**src/rtl/fsm_trace_sat_cnt.sv**
```systemverilog
// Saturating up-counter with synchronous clear; clear beats increment.
// count_next is exposed so callers can register decisions on the upcoming value.
module fsm_trace_sat_cnt #(
  parameter int W = 16
) (
  input  logic         clk,
  input  logic         reset,
  input  logic         clr,
  input  logic         inc,
  output logic [W-1:0] count,
  output logic [W-1:0] count_next
);

  logic [W-1:0] count_reg;

  always_comb begin
    count_next = count_reg;
    if (clr) begin
      count_next = '0;
    end else if (inc && (count_reg != '1)) begin
      count_next = count_reg + W'(1);
    end
  end

  always_ff @(posedge clk) begin
    if (reset) begin
      count_reg <= '0;
    end else begin
      count_reg <= count_next;
    end
  end

  assign count = count_reg;

endmodule

```
**config.mk**
```make
export PLATFORM = asap7
export DESIGN_NAME = fsm_trace_sat_cnt
export DESIGN_NICKNAME = d
export VERILOG_FILES = /design/src/rtl/fsm_trace_sat_cnt.sv
export SDC_FILE = /design/constraint.sdc
export NUM_CORES = 1
export LEC_CHECK = 0
export BUFFER_PORTS_ARGS = -buffer_cell BUFx2_ASAP7_75t_R
export CAP_MARGIN = 30
export CELL_PAD_IN_SITES_DETAIL_PLACEMENT = 0
export CELL_PAD_IN_SITES_GLOBAL_PLACEMENT = 1
export CORE_AREA = 1 1 7.3 7.5
export CORNER = BC
export DETAILED_ROUTE_END_ITERATION = 6
export DIE_AREA = 0 0 8.3 8.5
export PLACE_DENSITY_LB_ADDON = 0.25
export SETUP_SLACK_MARGIN = 15.0
export SYNTH_ARGS = -nofsm -noshare
export SYNTH_HDL_FRONTEND = slang
export SYNTH_SLANG_ARGS = --single-unit
```
**constraint.sdc**
```tcl
# times in ps, capacitances in fF
create_clock -name clk -period 280 [get_ports clk]
set_input_delay 42 -clock clk [delete_from_list [all_inputs] [get_ports clk]]
set_output_delay 42 -clock clk [all_outputs]
set_load 2 [all_outputs]
```
==> reports/qor.yml, run 1 <==
core-area_sq_um: 38.9
numClockSinks: 16
synth_warnings: 1
pwr-share-seq: 0.612
hold_viol: 0
worst_path_max_delay_cell: "DFFHQNx1"
cp-end-kind: "output pin"
required_ps: 238
final_cell_mix: "BUFx3 (38), BUFx2 (28), NOR2x1 (25), INVx1 (18), DFFHQNx1 (16)"
regArea_sq_um: 4.67
gp_congestion: 0.515
cp-start-kind: "flip-flop"
initial_utilization: 0.364
drc: 0
wl_m3_um: 155
p_sw_frac: 0.254
setup_viol: 0
clkPwrFrac: 0.299
die_area_sq_um: 70.6
crit_buf_inv: 2
detail_route.first_pass.iterations: 3
pre_cts_ws_ps: 25.2
drive_gt1_frac: 0.500
p_comb_frac: 0.089
grt_pass1_vias: 1179
wl_m2_um: 132
period_share: 0.953
cts_buffers: 3
clock_latency_ps: 32
path_class: "flip-flop to output pin"
clk_pin_slew_ps: 20
syn_to_final_growth_pct: 48.8
skew_ps: 2.23
drtIter0Drc: 36
hp-class: "primary input to flip-flop"
wl_um: 335
dp_hpwl_um: 227
largest_register_ffs: 16
crit_fanout: 4
power_switching_mw: 0.0358
min_period_ps: 267
cts_tree: "done"
grt-ovfl-total: 0
die_h_um: 8.50
status: "completed"
p_per_area_nw_per_um2: 6680
cpLargestDelayFamily: "simple AND/OR/NAND/NOR gates"
nets: 184
grt_usage: 0.0608
multi_input_area_sq_um: 8.63
internal-power_mw: 0.105
num_rows: 23
num_antenna_cells: 0
rr_startpoint: "count[3]$_SDFF_PP0_"
worst_pin_slew_ps: 65.8
dp_cells: 193
num_io_pins: 36
fill_cells: 228
clock_path_buffers: 2
cp.arrival_ps: 225
final_common_cell: "BUFx3"
detail_route.vias_per_cell: 5.44
yosys.cell_types.count: 23
io_buffers: 35
ys_seq_elements: 16
synth.avg_cell_area_sq_um: 0.123
synth-seq-area-share: 0.329
synthCells: 115
cpPeakStageDelay_ps: 41
routedWlPerCell_um: 1.50
vdd_drop_max_mv: 2.26
p_leak_nw: 15.7
layout_setup_ws_ps: 13.1
hp-start: "reset"
ant_nets: 0
ctsHtreeMaxLevel: 1
slew_viol_final: 0
finalSetupTns_ps: 0
whs_ps: 30.0
grt_setup_unrepaired: "true"
stdcell_count: 224
fmax_ghz: 3.75
netlist_area_sq_um: 14.2
max_cap_violations: 0
cts-root-buf: "BUFx2"
grt_start_max_net_pins: 17
route.vias.total: 1219
relSlewSlack: 0.794
m4_length_um: 32
die_w_um: 8.30
crit_path_start: "count[3]$_SDFF_PP0_"
synth_fp_nets: 119
grt_pass1_wl_um: 535
crit_chain: "OR4x2 > OR3x2 > BUFx3 > OR4x2 > XNOR2x1 > NOR2x1 > BUFx3"
[power groups by stage]
stage	Sequential (mW)	Combinational, mW	Clock (mW)
floorplan	0.0899	0.00949	0
global route	0.0862	0.0132	0.0446
CTS	0.0862	0.0127	0.0423
finish	0.0862	0.0126	0.0421
global placement	0.0899	0.0119	0
detailed placement	0.0899	0.0120	0
[routing by layer]
| metal | vias up | global-route usage | share of wire |
|---|---|---|---|
| M1 | 494 | - | - |
| M2 | 637 | 0.131 | 0.39 |
| M3 | 70 | 0.115 | 0.46 |
| M4 | 18 | 0.0304 | 0.096 |
| M5 | 0 | 0.0218 | 0.048 |
| M6 | 0 | 0 | 0 |
| M7 | - | 0 | 0 |
[Yosys cell counts (all sizes together)]
| master | n | area, sq um |
|---|---|---|
| AND2 | 1 | 0.0875 |
| AOI211 | 2 | 0.350 |
| NOR2 | 27 | 2.48 |
| INV | 18 | 0.787 |
| AND3 | 6 | 0.525 |
| DFFHQN | 16 | 4.67 |
| OR2 | 2 | 0.204 |
| NAND2 | 2 | 0.175 |
| OR5 | 3 | 0.350 |
| OR4 | 6 | 0.642 |
| XNOR2 | 9 | 1.46 |
| AO21 | 5 | 0.452 |
| OR3 | 6 | 0.569 |
| OAI21 | 3 | 0.350 |
| NOR3 | 4 | 0.642 |
| BUF | 5 | 0.437 |
[repair_timing]
action / CTS / global route
setup buffers: 20 / 8
endpoints found under the setup margin: 15 / 13
hold buffers: 0 / 0
endpoints found under the hold margin: 0 / 0
pin swaps: 10 / 16
gates resized for setup: 8 / 9
[worst min-delay path, stage by stage]
cell	delay, ps
BUFx2	11
NOR2x1	9
AND3x1	13
[worst paths after layout]
kind                     endpoint  slack [ps]  cells past startpoint
min reg2reg  count[15]$_SDFF_PP0_          54                      2
max reg2reg  count[14]$_SDFF_PP0_          78                      7
max                count_next[14]          13                      7
min           count[2]$_SDFF_PP0_          30                      3
[cells by family (layout without fill, tap and decap cells)]
group                     count (synthesis)  count (layout)  synth area share
buffers and inverters                    23              86            0.0864
and+or+nand+nor                          57              57             0.400
xor gates and xnor gates                  9               9             0.103
AOI/OAI and AO/OA                        10              10            0.0813
DFF                                      16              16             0.329
[final cells by class]
type | instances | area share
clock buffer | 3 | 0.0104
inverter | 18 | 0.0373
multi-input combinational | 76 | 0.409
sequential | 16 | 0.221
tap | 46 | 0.0636
timing repair buffer | 65 | 0.258
[metrics by stage]
step / cell area (sq um) / utilization / total power, mW
CTS: 20.0 / 0.515 / 0.141
finish: 21.1 / 0.542 / 0.141
global placement: 17.8 / 0.458 / 0.102
global route: 21.1 / 0.542 / 0.144
floorplan: 14.2 / - / 0.0994
detailed placement: 17.8 / 0.458 / 0.102
Note: power is estimated with default switching activity, not from simulation.
==> run 2, diff against run 1 <==
--- a/config.mk
+++ b/config.mk
@@ -9,10 +9,10 @@
 export CAP_MARGIN = 30
 export CELL_PAD_IN_SITES_DETAIL_PLACEMENT = 0
 export CELL_PAD_IN_SITES_GLOBAL_PLACEMENT = 1
-export CORE_AREA = 1 1 7.3 7.5
+export CORE_AREA = 1 1 6.7 8
 export CORNER = BC
 export DETAILED_ROUTE_END_ITERATION = 6
-export DIE_AREA = 0 0 8.3 8.5
+export DIE_AREA = 0 0 7.7 9
 export PLACE_DENSITY_LB_ADDON = 0.25
 export SETUP_SLACK_MARGIN = 15.0
 export SYNTH_ARGS = -nofsm -noshare
==> run 2 against run 1 <==
  * Non-clock buffer count shrank 1
  * Worst setup slack improved by 0.36 ps
  * First-iteration DRC count fell by 67%
  * Register-to-register slack better by 7 ps
  * Combinational power rose by 4%
  * Global-route usage decreased by 0.51 points
  * Core utilization rose by 0.70 points
  * Wire length decreased by 8.4%
  * Critical endpoint is now count_next[9]
  * Largest cell class unchanged
==> reports/qor.yml, run 2 (synthesis results as in run 1) <==
status: "completed"
placed_area_sq_um: 17.9  # +0.65%
skew_ps: 1.89  # -0.339 ps
num_rows: 25  # +8.7%
dp_hpwl_um: 218  # -3.7%
p_leak_nw: 15.3  # -2.5%
grt_pass1_wl_um: 491  # -8.2%
required_ps: 238  # about the same
grt-ovfl-total: 0  # unchanged
wl_um: 307  # -8.4%
gp_congestion: 0.492  # -4.4%
die_area_sq_um: 69.3  # -1.8%
slew_viol_final: 0  # unchanged
p_per_area_nw_per_um2: 6730  # +0.71%
final_common_cell: "BUFx3"
crit_fanout: 3  # -1
die_h_um: 9  # +5.9%
final_cell_area_sq_um: 21.0  # -0.35%
grt_setup_unrepaired: "true"
num_io_pins: 36  # unchanged
hold_viol: 0  # unchanged
largest_register_ffs: 16  # unchanged
path_class: "flip-flop to output pin"
cp-end-kind: "output pin"
fill_cells: 254  # +11%
route.vias.total: 1176  # -3.5%
detail_route.first_pass.iterations: 2  # -1
grt_start_max_net_pins: 17  # unchanged
cts_tree: "done"
grt_pass1_vias: 1169  # -0.85%
cp-start-kind: "flip-flop"
io_buffers: 35  # unchanged
nets: 183  # -0.54%
period_share: 0.952  # -0.00128
finalSetupTns_ps: 0  # unchanged
grt_util_m4: 0.0282  # -0.00215
busiest_layer: "M3"
clock_latency_ps: 32  # about the same
initial_utilization: 0.370  # +0.00596
total_power_mw: 0.141  # +0.36%
clk_pin_slew_ps: 20  # about the same
relSlewSlack: 0.790  # -0.00428
ant_nets: 0  # unchanged
final_cell_mix: "BUFx3 (35), BUFx2 (31), NOR2x1 (25), INVx1 (18), DFFHQNx1 (16)"
drive_gt1_frac: 0.497  # -0.00282
clock_path_buffers: 2  # unchanged
max_cap_violations: 0  # unchanged
cp.arrival_ps: 225  # about the same
hp-class: "primary input to flip-flop"
fmax_ghz: 3.75  # +0.13%
cts_hold_buf: 0  # unchanged
detail_route.vias_per_cell: 5.18  # -4.8%
numClockSinks: 16  # unchanged
die_w_um: 7.70  # -7.2%
core-area_sq_um: 38.3  # -1.6%
setup_viol: 0  # unchanged
cts-root-buf: "BUFx2"
use_m3: 0.107  # -0.00772
cts_buffers: 3  # unchanged
drc: 0  # unchanged
vdd_drop_max_mv: 2.75  # +22%
use_m2: 0.106  # -0.0249
worst_pin_slew_ps: 67.1  # +1.37 ps
num_antenna_cells: 0  # unchanged
drtIter0Drc: 12  # -67%
ctsHtreeMaxLevel: 1  # unchanged
grt_usage: 0.0557  # -0.00511
routedWlPerCell_um: 1.35  # -9.6%
min_period_ps: 267  # -0.358 ps
syn_to_final_growth_pct: 48.2
-- run 2: cell types whose count changed in the layout (fill, tap and decap cells not counted) --
| cell | delta |
|---|---|
| BUFx6f | -1 |
| BUFx2 | +3 |
| BUFx3 | -3 |
-- run 2: final cells by class --
| class | count | area [sq um] | area share |
|---|---|---|---|
| clock buffers | 3 | 0.219 | 0.0104 |
| repair buffers | 64 | 5.25 | 0.250 |
| multi-input cells | 76 | 8.63 | 0.411 |
| inverters | 18 | 0.787 | 0.0375 |
| flip-flops and latches | 16 | 4.67 | 0.222 |
| well taps | 50 | 1.46 | 0.0694 |
-- run 2: repair_timing --
item | 4_1_cts | 5_1_grt
cloned | 0 | 0
pin swaps | 14 | 13
resized for setup | 8 | 6
setup endpoints to repair | 15 | 13
setup buffers | 18 | 9
-- run 2: path summary, 6_finish.rpt --
check	from	to	slack, ps	depth (start not counted)
min	reset	count[9]$_SDFF_PP0_	32	3
max	count[11]$_SDFF_PP0_	count_next[9]	13	7
max reg2reg	count[1]$_SDFF_PP0_	count[6]$_SDFF_PP0_	85	7
min reg2reg	count[15]$_SDFF_PP0_	count[15]$_SDFF_PP0_	53	2
-- run 2: per-layer routing --
metal	routed length, um	up-vias
M6	0	0
M4	27	23
M1	-	491
M7	0	-
M2	117	608
M3	140	54
M5	20	0
-- run 2: worst max-delay path, stage by stage (launching register included) --
cell,delay (ps)
DFFHQNx1,41
OR5x1,47
BUFx3,19
NOR2x1,13
OR5x1,24
BUFx3,14
AND3x1,18
BUFx2,15
-- run 2: where the power goes --
group          total, mW  internal [mW]  leakage (nW)  switching [mW]
clock             0.0421         0.0147         0.130          0.0274
sequential        0.0862         0.0860          2.64        0.000238
combinational     0.0131        0.00480          12.6         0.00829
-- run 2: per-stage QoR --
step / utilization / setup WS (ps) / hold WS, ps / std cells
5_1_grt: 0.549 / 7.35 / 30.7 / 227
3_5_place_dp: 0.468 / 24.4 / 47.5 / 197
4_1_cts: 0.523 / 12.8 / 30.1 / 218
6_report: 0.549 / 13.5 / 31.7 / 227
3_3_place_gp: 0.468 / 26.1 / 47.7 / 197
2_1_floorplan: - / 42.7 / 45.3 / 115
==> run 3, diff against run 2 <==
--- a/config.mk
+++ b/config.mk
@@ -9,10 +9,10 @@
 export CAP_MARGIN = 30
 export CELL_PAD_IN_SITES_DETAIL_PLACEMENT = 0
 export CELL_PAD_IN_SITES_GLOBAL_PLACEMENT = 1
-export CORE_AREA = 1 1 6.7 8
+export CORE_AREA = 1 1 7 8.3
 export CORNER = BC
 export DETAILED_ROUTE_END_ITERATION = 6
-export DIE_AREA = 0 0 7.7 9
+export DIE_AREA = 0 0 8 9.3
 export PLACE_DENSITY_LB_ADDON = 0.25
 export SETUP_SLACK_MARGIN = 15.0
 export SYNTH_ARGS = -nofsm -noshare
==> constraint.sdc (replaced) <==
# times in ps, capacitances in fF
create_clock -name clk -period 230 [get_ports clk]
set_input_delay 34.5 -clock clk [delete_from_list [all_inputs] [get_ports clk]]
set_output_delay 34.5 -clock clk [all_outputs]
set_load 2 [all_outputs]
==> run 3 against run 2 <==
  * The flow now finishes with violations (setup timing)
  * Clock power up 52%
  * Flip-flop and latch count unchanged
  * Largest cell class unchanged
  * Non-clock buffer count rose by 7
  * Combinational power increased by 27%
  * Worst setup slack worse by 45 ps
  * Critical endpoint is now count_next[14]
  * Cell count grew 4.4%
==> reports/qor.yml, run 3 (synthesis results as in run 1) <==
status: "finished with violations"
violations: "setup timing"
hold_viol: 0  # unchanged
path_class: "flip-flop to output pin"
layout_setup_ws_ps: -32.0  # -45.4 ps
final_cell_mix: "BUFx3 (48), NOR2x1 (25), BUFx2 (24), INVx1 (18), DFFHQNx1 (16)"
required_ps: 196  # -42 ps
num_rows: 26  # +4.0%
gp_congestion: 0.506  # +2.9%
wl_um: 327  # +6.5%
p_per_area_nw_per_um2: 8490  # +26%
skew_ps: 2.68  # +0.794 ps
clock_path_buffers: 2  # unchanged
grt_setup_unrepaired: "true"
clock_latency_ps: 33  # about the same
cp-end-kind: "output pin"
min_period_ps: 262
io_buffers: 35  # unchanged
grt_usage: 0.0565  # +0.000744
cp.arrival_ps: 227  # +3 ps
grt-ovfl-total: 0  # unchanged
final_common_cell: "BUFx3"
power_switching_mw: 0.0462  # +28%
stdcell_count: 237  # +4.4%
crit_chain: "OR4x2 > OR3x1 > BUFx3 > OR4x2 > XNOR2x1 > NOR2x1 > BUFx3"
grt_pass1_vias: 1249  # +6.8%
largest_register_ffs: 16  # unchanged
max_cap_violations: 0  # unchanged
internal-power_mw: 0.139  # +32%
crit_buf_inv: 2  # -1
cts_tree: "done"
dp_cells: 216  # +9.6%
setup_viol: 16  # +16
die_h_um: 9.30  # +3.3%
crit_fanout: 4  # +1
die_area_sq_um: 74.4  # +7.4%
cp-start-kind: "flip-flop"
nets: 190  # +3.8%
drc: 0  # unchanged
grt_pass1_wl_um: 540  # +10%
detail_route.first_pass.iterations: 2  # unchanged
clkPwrFrac: 0.345  # +0.047
cts_buffers: 3  # unchanged
die_w_um: 8  # +3.9%
wl_m3_um: 158  # +13%
cpPeakStageDelay_ps: 41  # -6 ps
route.vias.total: 1216  # +3.4%
r2r_slack_ps: 28  # -58 ps
relSlewSlack: 0.794  # +0.00409
routedWlPerCell_um: 1.38  # +2.0%
drtIter0Drc: 14  # +2
num_io_pins: 36  # unchanged
worst_pin_slew_ps: 65.8  # -1.31 ps
cts_hold_buf: 0  # unchanged
final_cell_area_sq_um: 21.8  # +3.9%
num_antenna_cells: 0  # unchanged
p_comb_frac: 0.090  # -0.003
pwr-share-seq: 0.566  # -0.044
grt_start_max_net_pins: 17  # unchanged
worst_path_max_delay_cell: "DFFHQNx1"
slew_viol_final: 0  # unchanged
detail_route.vias_per_cell: 5.13  # -0.96%
p_leak_nw: 16.8  # +9.7%
cpLargestDelayFamily: "simple AND/OR/NAND/NOR gates"
placed_area_sq_um: 19.5  # +8.6%
initial_utilization: 0.340  # -0.0304
drive_gt1_frac: 0.514  # +0.0163
vdd_drop_max_mv: 1.62  # -41%
hp-class: "primary input to flip-flop"
clk_pin_slew_ps: 22  # +2 ps
ctsHtreeMaxLevel: 1  # unchanged
p_sw_frac: 0.249  # -0.00527
dp_hpwl_um: 245  # +12%
numClockSinks: 16  # unchanged
core-area_sq_um: 41.7  # +9.0%
period_share: 1.14
syn_to_final_growth_pct: 54.0
ant_nets: 0  # unchanged
cts-root-buf: "BUFx2"
fmax_ghz: 3.82
m4_length_um: 27  # unchanged
wl_m2_um: 128  # +9.4%
## run 3: changes by cell type in the layout (fill, tap and decap cells not counted), sizes merged
| cell | previous run | this run |
|---|---|---|
| BUF | 67 | 75 |
## run 3: worst paths after layout
check,from,to,cells after the start
hold / removal,reset,count[9]$_SDFF_PP0_,3
setup / recovery,count[1]$_SDFF_PP0_,count_next[14],7
setup reg to reg,count[1]$_SDFF_PP0_,count[14]$_SDFF_PP0_,7
hold reg to reg,count[7]$_SDFF_PP0_,count[7]$_SDFF_PP0_,2
## run 3: power groups by stage
stage,clock (mW),sequential (mW),combinational [mW]
2_1_floorplan,0,0.109,0.0116
3_3_place_gp,0,0.109,0.0155
3_5_place_dp,0,0.109,0.0154
4_1_cts,0.0645,0.105,0.0168
5_1_grt,0.0676,0.105,0.0173
6_report,0.0639,0.105,0.0166
## run 3: what timing repair did
item	CTS	global route
setup endpoints to repair	16	16
setup buffers	16	1
gates resized for setup	19	0
pin swaps	24	3
## run 3: cell type report
class / instances / area, sq um
Clock buffer: 4 / 0.335
Inverter: 18 / 0.787
Sequential cell: 16 / 4.67
Timing Repair Buffer: 71 / 6.02
Fill cell: 241 / 19.9
Tap cell: 52 / 1.52
Multi-Input combinational cell: 76 / 8.50
## run 3: metal layers
metal | part of all wire | up-vias | global-route usage
M7 | 0 | - | 0
M6 | 0 | 0 | 0
M5 | 0.040 | 0 | 0.0195
M4 | 0.083 | 20 | 0.0260
M3 | 0.48 | 52 | 0.114
M2 | 0.39 | 637 | 0.115
M1 | - | 507 | -
## run 3: stage by stage
stage                util  TNS, ps  power, mW  setup WS [ps]  hold WS, ps
floorplan               -        0      0.121           6.47         44.2
global placement    0.467        0      0.125           4.75         52.2
detailed placement  0.467        0      0.125           2.61         53.3
CTS                 0.521     -340      0.186          -31.8         20.9
global route        0.523     -448      0.190          -38.2         22.0
finish              0.523     -345      0.185          -32.0         21.3
## run 3: worst min-delay path, delay by kind of cell
family,cells,cell delay (ps)
simple gates,2,22
buf+inv,1,11
